<file path="config.mk">
export PLATFORM = ihp-sg13g2
export DESIGN_NAME = alarm
export DESIGN_NICKNAME = d
export VERILOG_FILES = /design/src/rtl/alarm.sv
export SDC_FILE = /design/constraint.sdc
export NUM_CORES = 1
export LEC_CHECK = 0
export BUFFER_PORTS_ARGS = -buffer_cell sg13g2_buf_2
export CORE_AREA = 18 18 81 84
export DETAILED_ROUTE_END_ITERATION = 12
export DIE_AREA = 0 0 99 102
export PLACE_DENSITY = 0.53
export SLEW_MARGIN = 20
export SYNTH_ARGS = -nofsm -noshare
export SYNTH_HDL_FRONTEND = slang
export SYNTH_SLANG_ARGS = --single-unit
</file>
<file path="constraint.sdc">
create_clock -name clk -period 1.58 [get_ports clk]
set_clock_uncertainty 0.1 [all_clocks]
set_input_delay 0.474 -clock clk [delete_from_list [all_inputs] [get_ports clk]]
set_output_delay 0.474 -clock clk [all_outputs]
set_load 0.1 [all_outputs]
</file>
<file path="src/rtl/alarm.sv">
// alarm: serial code-entry alarm trigger.
// Bits arrive on 'in' and are committed on each rising edge of push button
// 's'. When the most recent CODE_LEN committed bits equal CODE, 'Y' is
// driven high for ALARM_CYCLES clock cycles. Both raw inputs are
// asynchronous to clk and are synchronised here. 'rst' is active-low and
// asynchronous.
module alarm #(
   parameter int unsigned         CODE_LEN     = 3,
   parameter logic [CODE_LEN-1:0] CODE         = 3'b001,
   parameter int unsigned         ALARM_CYCLES = 20
) (
   input  logic clk,
   input  logic rst,
   input  logic in,
   input  logic s,
   output logic Y
);

   // Fill counter holds 0..CODE_LEN. The alarm counter holds 0..ALARM_CYCLES.
   localparam int unsigned CNT_W = $clog2(CODE_LEN + 1);
   localparam int unsigned ALM_W = $clog2(ALARM_CYCLES + 1);

   localparam logic [CNT_W-1:0] CNT_FULL = CNT_W'(CODE_LEN);
   localparam logic [CNT_W-1:0] CNT_MIN  = CNT_W'(CODE_LEN - 1);
   localparam logic [CNT_W-1:0] CNT_ONE  = CNT_W'(1);
   localparam logic [ALM_W-1:0] ALM_LOAD = ALM_W'(ALARM_CYCLES);
   localparam logic [ALM_W-1:0] ALM_ONE  = ALM_W'(1);

   // Synchroniser chain and edge-detect history.
   logic s_meta;
   logic s_sync;
   logic s_prev;
   logic in_meta;
   logic in_sync;

   // Code-entry state.
   logic [CODE_LEN-1:0] hist;
   logic [CODE_LEN-1:0] hist_next;
   logic [CNT_W-1:0]    cnt;

   // Alarm timing state.
   logic [ALM_W-1:0] alm_cnt;

   logic commit;
   logic match;

   // Two-flop synchronisers for both asynchronous inputs, plus s_prev for edge detection.
   // NOTE: sequential state uses non-blocking (<=) so every flop samples the
   // pre-edge value of its neighbour; blocking here would collapse the chain.
   always_ff @(posedge clk or negedge rst) begin
      if (!rst) begin
         s_meta  <= 1'b0;
         s_sync  <= 1'b0;
         s_prev  <= 1'b0;
         in_meta <= 1'b0;
         in_sync <= 1'b0;
      end else begin
         s_meta  <= s;
         s_sync  <= s_meta;
         s_prev  <= s_sync;
         in_meta <= in;
         in_sync <= in_meta;
      end
   end

   // One-cycle strobe per press. A held button or a release produces nothing.
   assign commit = s_sync & ~s_prev;

   // Candidate history with the newly committed bit shifted in as the LSB.
   assign hist_next = {hist[CODE_LEN-2:0], in_sync};

   // A match needs CODE_LEN genuinely entered bits. cnt is checked before this
   // commit, so leftover zeros from reset or a clear can never complete a code.
   assign match = commit && (hist_next == CODE) && (cnt >= CNT_MIN);

   // History shift register and saturating fill counter. Both are cleared on
   // a match so that consecutive codes never share bits.
   always_ff @(posedge clk or negedge rst) begin
      if (!rst) begin
         hist <= '0;
         cnt  <= '0;
      end else if (match) begin
         hist <= '0;
         cnt  <= '0;
      end else if (commit) begin
         hist <= hist_next;
         if (cnt != CNT_FULL) begin
            cnt <= cnt + CNT_ONE;
         end
      end
   end

   // Alarm down-counter with a registered output. Y tracks "counter nonzero
   // after this edge", so a match while already alarming just reloads the
   // count and Y never dips low.
   always_ff @(posedge clk or negedge rst) begin
      if (!rst) begin
         alm_cnt <= '0;
         Y       <= 1'b0;
      end else if (match) begin
         alm_cnt <= ALM_LOAD;
         Y       <= 1'b1;
      end else if (alm_cnt != '0) begin
         alm_cnt <= alm_cnt - ALM_ONE;
         Y       <= (alm_cnt != ALM_ONE);
      end
   end

endmodule

</file>
==> results.yml, run 1 <==
setup_path:
  crit_path_start_kind: "register"
  cp.buffers_inverters: 1
  startpoint: "Y"
  crit_fanout: 2
  cpPeakStageDelay_ps: 220
  end_kind: "output port"
  cp.arrival_ps: 590
  worstPathCellList: "buf_2"
  crit_type: "register to output port"
  r2r_setup_slack_ps: 730
  reg2reg_from: "s_prev"
  required_ps: 1010
  reg2reg_to: "alm_cnt[3]"
  critPathSlowestCell: "buf_2"
  path_delay_family: "buffers and inverters"
  rr_worst_depth: 3
clock_network:
  clock_sinks: 15
  ctsResizeCount: 0
  cts_setup_buffers: 0
  cts_tree: "done"
  hold_buffers: 0
  clk_path_buf_depth: 2
  cts-root-buf: "buf_2"
  clkTransAtPathRegs_ps: 50
  clk_latency_ps: 180
  cts-buffers-inserted: 5
  ctsHtreeMaxLevel: 2
min_path:
  min_path_cells: 0
  holdPathEnd: "s_sync"
  hp-start: "s_meta"
  hp-class: "register to register"
job:
  cap_violations: 0
grt:
  overflow: 0
  grt_pass1_vias: 375
  grt.total_usage_pct: 2.19
  grt_max_degree: 9
  grt_first_pass_wirelength_um: 2180
  antenna_found_initial: 0
run_status:
  run_status: "finished, final reports clean"
timing:
  finalSetupViolations: 0
  slew_violations: 0
  fmax_mhz: 860
  slew_headroom_pct: 91.4
  tns_ps: 0
  layout_min_cycle_time_ps: 1160
  grt_setup_unrepaired: "false"
  hold_viol: 0
  worst_pin_slew_ps: 216
  post-route-period-util_pct: 73.6
  drv_fanout: 0
floorplan:
  die_area_um2: 10100
  die_h_um: 102
  start_util_pct: 27.0
  rows: 17
  io_pins: 5
  tap_cells: 0
  fp.dieW_um: 99
  core_area_um2: 4010
pwr:
  peakVddDrop_mv: 2.56
  power_density_nw_per_um2: 899
  p_leak_nw: 181
placed_design:
  dpl_cell_area_um2: 1120
  port_buffers: 4
  hpwlAfterDp_um: 945
  gp_congestion: 0.455
final_layout:
  nNetsFinal: 66
  n_antenna_cell: 0
  area_delta_synth_final_pct: 8.72
  drive_gt1_share_pct: 21.3
  fin_area_um2: 1180
drt:
  drt-initial-drc-count: 11
  vias: 345
  antenna_left: 0
  wl_per_cell_um: 21.6
  vias_per_cell: 5.66
  drcViolationCount: 0
  drt-total-wl_um: 1320
  first_pass_iters: 3
yosys:
  ys_warn_count: 1
  synth_area_um2: 1080
  synth_cells: 50
  syn_avg_cell_area_um2: 21.6
  synth_seq_area_share_pct: 68.0
  synth_cell_types: 19
  synth-seq-cells: 15
  synthesis.nets: 54
[power by group]
| part | internal (mW) | switching, mW | total (mW) |
|---|---|---|---|
| combinational | 0.102 | 0.110 | 0.212 |
| clock | 0.0642 | 0.0809 | 0.145 |
| sequential | 0.646 | 0.0541 | 0.700 |
[cells by family after synthesis]
| family | share of synthesized area, % |
|---|---|
| multiplexers | 1.68 |
| AND/OR/NAND/NOR | 21.8 |
| AO/OA/AOI/OAI | 5.20 |
| buffers and inverters | 2.01 |
| XOR/XNOR | 1.34 |
| flip-flops | 68.0 |
[final cells by class]
type | count | area (µm²)
multi-input combinational | 31 | 325
clock buffer | 5 | 45.4
timing repair buffer | 5 | 43.5
inverter | 4 | 21.8
sequential | 15 | 735
clock inverter | 1 | 5.44
fill | 271 | 2830
[cell usage after synthesis (all sizes together)]
library cell,number,share of area (%)
dfrbpq,15,68
nor3,5,4.9
inv,4,2.0
nand2b,4,4.4
nand2,3,2.0
nor2,3,2.0
nor2b,3,2.5
o21ai,3,2.5
a21oi,2,1.7
nor4,2,3.0
a22oi,1,1.0
and2,1,0.84
mux2,1,1.7
nand3,1,0.84
or4,1,1.3
xnor2,1,1.3
[how the worst max path moves through the flow]
stage	to	depth (start not counted)
2_1_floorplan	Y	0
3_3_place_gp	s_meta	2
3_5_place_dp	hist[0]	2
4_1_cts	Y	1
5_1_grt	Y	1
6_report	Y	1
[metal layers]
layer   wire length (µm)  track usage, %  vias up
Metal3               550            3.31        0
Metal5                 0               0        -
Metal1                 -               -      202
Metal2               768            5.69      143
Metal4                 0               0        0
[sequential cells by signal, indices dropped and copies added (netlist names)]
signal and count:
alm_cnt 5, s_prev 1, s_meta 1, cnt 2, s_sync 1, in_meta 1, in_sync 1, hist 2
Y 1
[stage by stage]
| step | setup WS, ps | power, mW | std cells | hold slack, ps | utilization [%] |
|---|---|---|---|---|---|
| after floorplan | 572 | 0.871 | 50 | 83.6 | - |
| after global placement | 477 | 0.917 | 55 | 84.1 | 28.1 |
| after detailed placement | 465 | 0.919 | 55 | 84.2 | 28.1 |
| after CTS | 408 | 1.06 | 61 | 97.7 | 29.3 |
| after global routing | 372 | 1.11 | 61 | 101 | 29.3 |
| final | 417 | 1.06 | 61 | 96.8 | 29.3 |
[layout by cell type, fill, tap and decap left out]
cell / n
dfrbpq_1: 15
buf_2: 9
inv_1: 5
nor3_1: 4
nor2b_1: 3
nor2_1: 3
o21ai_1: 3
nand2_1: 3
nand2b_2: 2
nand2b_1: 2
a21oi_1: 2
nor4_2: 1
or4_1: 1
mux2_1: 1
and2_1: 1
nor3_2: 1
xnor2_1: 1
nand3_1: 1
nor4_1: 1
a22oi_1: 1
buf_1: 1
Power figures use the tool's default switching activity.
==> inputs of run 2 (changes only) <==
--- a/config.mk
+++ b/config.mk
@@ -9,7 +9,7 @@
 export CORE_AREA = 18 18 81 84
 export DETAILED_ROUTE_END_ITERATION = 12
 export DIE_AREA = 0 0 99 102
-export PLACE_DENSITY = 0.53
+export PLACE_DENSITY = 0.55
 export SLEW_MARGIN = 20
 export SYNTH_ARGS = -nofsm -noshare
 export SYNTH_HDL_FRONTEND = slang
==> constraint.sdc (replaced) <==
create_clock -name clk -period 0.93 [get_ports clk]
set_clock_uncertainty 0.1 [all_clocks]
set_input_delay 0.279 -clock clk [delete_from_list [all_inputs] [get_ports clk]]
set_output_delay 0.279 -clock clk [all_outputs]
set_load 0.1 [all_outputs]
==> results.yml, run 2 (synthesis gave the netlist of run 1 again) <==
min_path:
  min_path_cells: 1
  holdPathEnd: "in_meta"
  hp-class: "input port to register"
  hp-start: "in"
setup_path:
  cp.buffers_inverters: 1
  crit_fanout: 2
  worstPathCellList: "buf_8"
  rr_worst_depth: 3
  cp.arrival_ps: 500
  cpPeakStageDelay_ps: 210
  path_delay_family: "flip-flops"
  critPathSlowestCell: "dfrbpq_1"
  reg2reg_to: "alm_cnt[3]"
  reg2reg_from: "hist[1]"
  required_ps: 550
  r2r_setup_slack_ps: 70
  end_kind: "output port"
  crit_path_start_kind: "register"
  crit_type: "register to output port"
placed_design:
  gp_congestion: 0.470
  dpl_cell_area_um2: 1150
  hpwlAfterDp_um: 935
  port_buffers: 4
  post-place-cells: 56
  post-place-ws_ps: 73.4
timing:
  fmax_mhz: 1130
  tns_ps: 0
  drv_fanout: 0
  post-route-period-util_pct: 94.8
  hold_viol: 0
  slew_violations: 0
  setup_slack_ps: 48.4
  grt_setup_unrepaired: "false"
  slew_headroom_pct: 91.4
  finalSetupViolations: 0
  worst_pin_slew_ps: 216
  layout_min_cycle_time_ps: 882
grt:
  grt_first_pass_wirelength_um: 2300
  grt_max_degree: 9
  grt.total_usage_pct: 2.26
  grt_pass1_vias: 405
  overflow: 0
  antenna_found_initial: 0
final_layout:
  fin_area_um2: 1210
  nNetsFinal: 67
  final_common_cell: "dfrbpq_1"
  largest_register: "alm_cnt"
  area_delta_synth_final_pct: 12.2
  largest_reg_flops: 5
  reg_top3: "alm_cnt x5, cnt x2, hist x2"
  drive_gt1_share_pct: 22.6
  final_cells: 62
  final_cell_mix: "dfrbpq_1, buf_2, inv_1, nor3_1"
  n_antenna_cell: 0
pwr:
  peakVddDrop_mv: 5.61
  power.total_mw: 1.83
  power_density_nw_per_um2: 1510
  p_leak_nw: 180
drt:
  wirelength_metal2_um: 641
  antenna_left: 0
  drcViolationCount: 0
  drt-initial-drc-count: 10
  wl_per_cell_um: 20.8
  first_pass_iters: 3
  dr_wl_metal3_um: 633
  vias: 368
  vias_per_cell: 5.94
  route.metal4.wl_um: 15
  drt-total-wl_um: 1290
floorplan:
  die_area_um2: 10100
  fp.dieW_um: 99
  die_h_um: 102
  tap_cells: 0
  rows: 17
  core_area_um2: 4010
  io_pins: 5
  start_util_pct: 27.0
run_status:
  run_status: "finished, final reports clean"
clock_network:
  cts_tree: "done"
  cts_setup_buffers: 0
  cts-root-buf: "buf_2"
  hold_buffers: 0
  ctsResizeCount: 1
  clkTransAtPathRegs_ps: 50
  cts-buffers-inserted: 5
  clk_path_buf_depth: 2
  ctsHtreeMaxLevel: 2
  clk_latency_ps: 180
  clock_sinks: 15
job:
  cap_violations: 0
-- run 2: cell types whose count changed in the layout (fill, tap and decap cells not counted), sizes merged --
cell,change
buf,+1
-- run 2: stage by stage --
step           util [%]  hold slack, ps
3_5_place_dp       28.6            86.1
4_1_cts            30.0            79.2
2_1_floorplan         -            83.6
6_report           30.3            86.6
5_1_grt            30.3            56.1
3_3_place_gp       28.6            84.7
-- run 2: worst max-delay path by stage --
stage                        from  cells after the start    endpoint
final                           Y                      1           Y
after global routing            Y                      1           Y
after CTS                       Y                      1           Y
after detailed placement  hist[1]                      3  alm_cnt[3]
after global placement    hist[1]                      3  alm_cnt[2]
after floorplan                 Y                      2           Y
-- run 2: area by class of cell --
cell class | instances | area [µm²]
Clock buffer | 5 | 45.4
Multi-Input combinational cell | 31 | 325
Inverter | 4 | 21.8
Fill cell | 265 | 2800
Timing Repair Buffer | 6 | 81.6
Clock inverter | 1 | 5.44
Sequential cell | 15 | 735
-- run 2: power by group --
part / internal (mW) / switching (mW)
Sequential: 1.10 / 0.0901
Clock: 0.109 / 0.139
Combinational: 0.203 / 0.195
-- run 2: metal layers --
metal | global-route usage, % | part of all wire (%)
Metal4 | 0 | 1.2
Metal5 | 0 | 0
Metal2 | 5.45 | 50
Metal3 | 3.75 | 49
==> inputs of run 3 (changes only) <==
--- a/config.mk
+++ b/config.mk
@@ -5,7 +5,7 @@
 export SDC_FILE = /design/constraint.sdc
 export NUM_CORES = 1
 export LEC_CHECK = 0
-export BUFFER_PORTS_ARGS = -buffer_cell sg13g2_buf_2
+export BUFFER_PORTS_ARGS = -buffer_cell sg13g2_buf_4
 export CORE_AREA = 18 18 81 84
 export DETAILED_ROUTE_END_ITERATION = 12
 export DIE_AREA = 0 0 99 102
==> results.yml, run 3 (synthesis gave the netlist of run 1 again) <==
final_layout:
  fin_util_pct: 30.7
  final_cell_mix: "dfrbpq_1, inv_1, buf_2, nor3_1"
  nNetsFinal: 67
  num-fill-cells: 262
  final_common_cell: "dfrbpq_1"
  reg_top3: "alm_cnt x5, cnt x2, hist x2"
  drive_gt1_share_pct: 24.2
  largest_register: "alm_cnt"
  final-seq-area_um2: 737
  multi_input_area_um2: 325
  area_delta_synth_final_pct: 13.9
  largest_reg_flops: 5
  n_antenna_cell: 0
placed_design:
  gp_congestion: 0.470
  hpwlAfterDp_um: 996
  port_buffers: 4
setup_path:
  crit_fanout: 2
  cpPeakStageDelay_ps: 200
  cp.arrival_ps: 480
  startpoint: "Y"
  cp.buffers_inverters: 1
  end_kind: "output port"
  crit_type: "register to output port"
  path_delay_family: "flip-flops"
  path_depth: 1
  critPathSlowestCell: "dfrbpq_2"
  reg2reg_from: "s_prev"
  required_ps: 550
  critPathCapture: "Y"
  r2r_setup_slack_ps: 70
  rr_worst_depth: 3
  reg2reg_to: "alm_cnt[3]"
  crit_path_start_kind: "register"
  worstPathCellList: "buf_8"
floorplan:
  die_area_um2: 10100
  fp.dieW_um: 99
  start_util_pct: 27.0
  io_pins: 5
  die_h_um: 102
  tap_cells: 0
  core_area_um2: 4010
  rows: 17
timing:
  fmax_mhz: 1160
  finalSetupViolations: 0
  grt_setup_unrepaired: "false"
  worst_pin_slew_ps: 221
  layout_min_cycle_time_ps: 862
  slew_violations: 0
  drv_fanout: 0
  tns_ps: 0
  post-route-period-util_pct: 92.7
  slew_headroom_pct: 91.2
  hold_viol: 0
pwr:
  seqPwrFrac_pct: 64.5
  power_density_nw_per_um2: 1500
  p_sw_share_pct: 23.3
  power.net_switching_mw: 0.430
  peakVddDrop_mv: 6.97
  p_leak_nw: 180
  pwr-share-clk_pct: 13.3
  power.total_mw: 1.85
  power_frac_comb_pct: 22.3
  p_int_mw: 1.42
clock_network:
  clock_sinks: 15
  cts_tree: "done"
  cts_setup_buffers: 0
  ctsResizeCount: 0
  clk_path_buf_depth: 2
  cts-root-buf: "buf_2"
  ctsHtreeMaxLevel: 2
  hold_buffers: 0
  cts-buffers-inserted: 5
  clk_latency_ps: 180
  clkTransAtPathRegs_ps: 50
drt:
  antenna_left: 0
  drcViolationCount: 0
  drt-initial-drc-count: 16
  vias_per_cell: 6.32
  vias: 392
  wl_per_cell_um: 22.0
  drt-total-wl_um: 1370
  first_pass_iters: 4
grt:
  antenna_found_initial: 0
  grt_pass1_vias: 408
  grt_first_pass_wirelength_um: 2400
  grt.total_usage_pct: 2.37
  grt_max_degree: 9
  overflow: 0
min_path:
  hp-start: "s"
  hp-class: "input port to register"
run_status:
  run_status: "finished, final reports clean"
job:
  cap_violations: 0
## run 3: cell types whose count changed in the layout (fill, tap and decap cells not counted)
| cell | delta |
|---|---|
| buf_2 | -3 |
| buf_4 | +3 |
| dfrbpq_1 | -1 |
| dfrbpq_2 | +1 |
## run 3: how the worst min path moves through the flow
stage,end,depth (start not counted)
2_1_floorplan,in_sync,0
3_3_place_gp,s_sync,0
3_5_place_dp,s_sync,0
4_1_cts,s_meta,1
5_1_grt,s_meta,1
6_report,s_meta,1
## run 3: metal layers
layer | global-route usage [%] | routed length (µm)
Metal5 | 0 | 0
Metal4 | 0.141 | 63
Metal2 | 5.74 | 674
Metal3 | 3.79 | 629
## run 3: through the flow
stage                     worst slack [ps]  hold slack, ps  area [µm²]  std cells
final                                 67.6            88.5        1230         62
after global routing                  15.1            60.8        1230         62
after CTS                             1.41            82.4        1220         62
after detailed placement              69.0            85.6        1170         56
after global placement                76.8            84.9        1170         56
after floorplan                        108            83.6        1080         50
## run 3: cell type report
cell class	instances	share of cell area [%]
Clock inverter	1	0.442
Inverter	4	1.77
Sequential cell	15	59.8
Timing Repair Buffer	6	7.95
Clock buffer	5	3.68
Multi-Input combinational cell	31	26.4
## run 3: power groups by stage
stage	Combinational (mW)	Clock, mW	Sequential, mW
2_1_floorplan	0.248	0	1.23
3_3_place_gp	0.386	0	1.19
3_5_place_dp	0.395	0	1.19
4_1_cts	0.400	0.255	1.18
5_1_grt	0.452	0.283	1.20
6_report	0.411	0.245	1.19
## run 3: worst register-to-register path, stage delays in order (launching register included)
cell	delay, ps
dfrbpq_1	180
nand2b_2	140
or4_1	240
and2_1	90
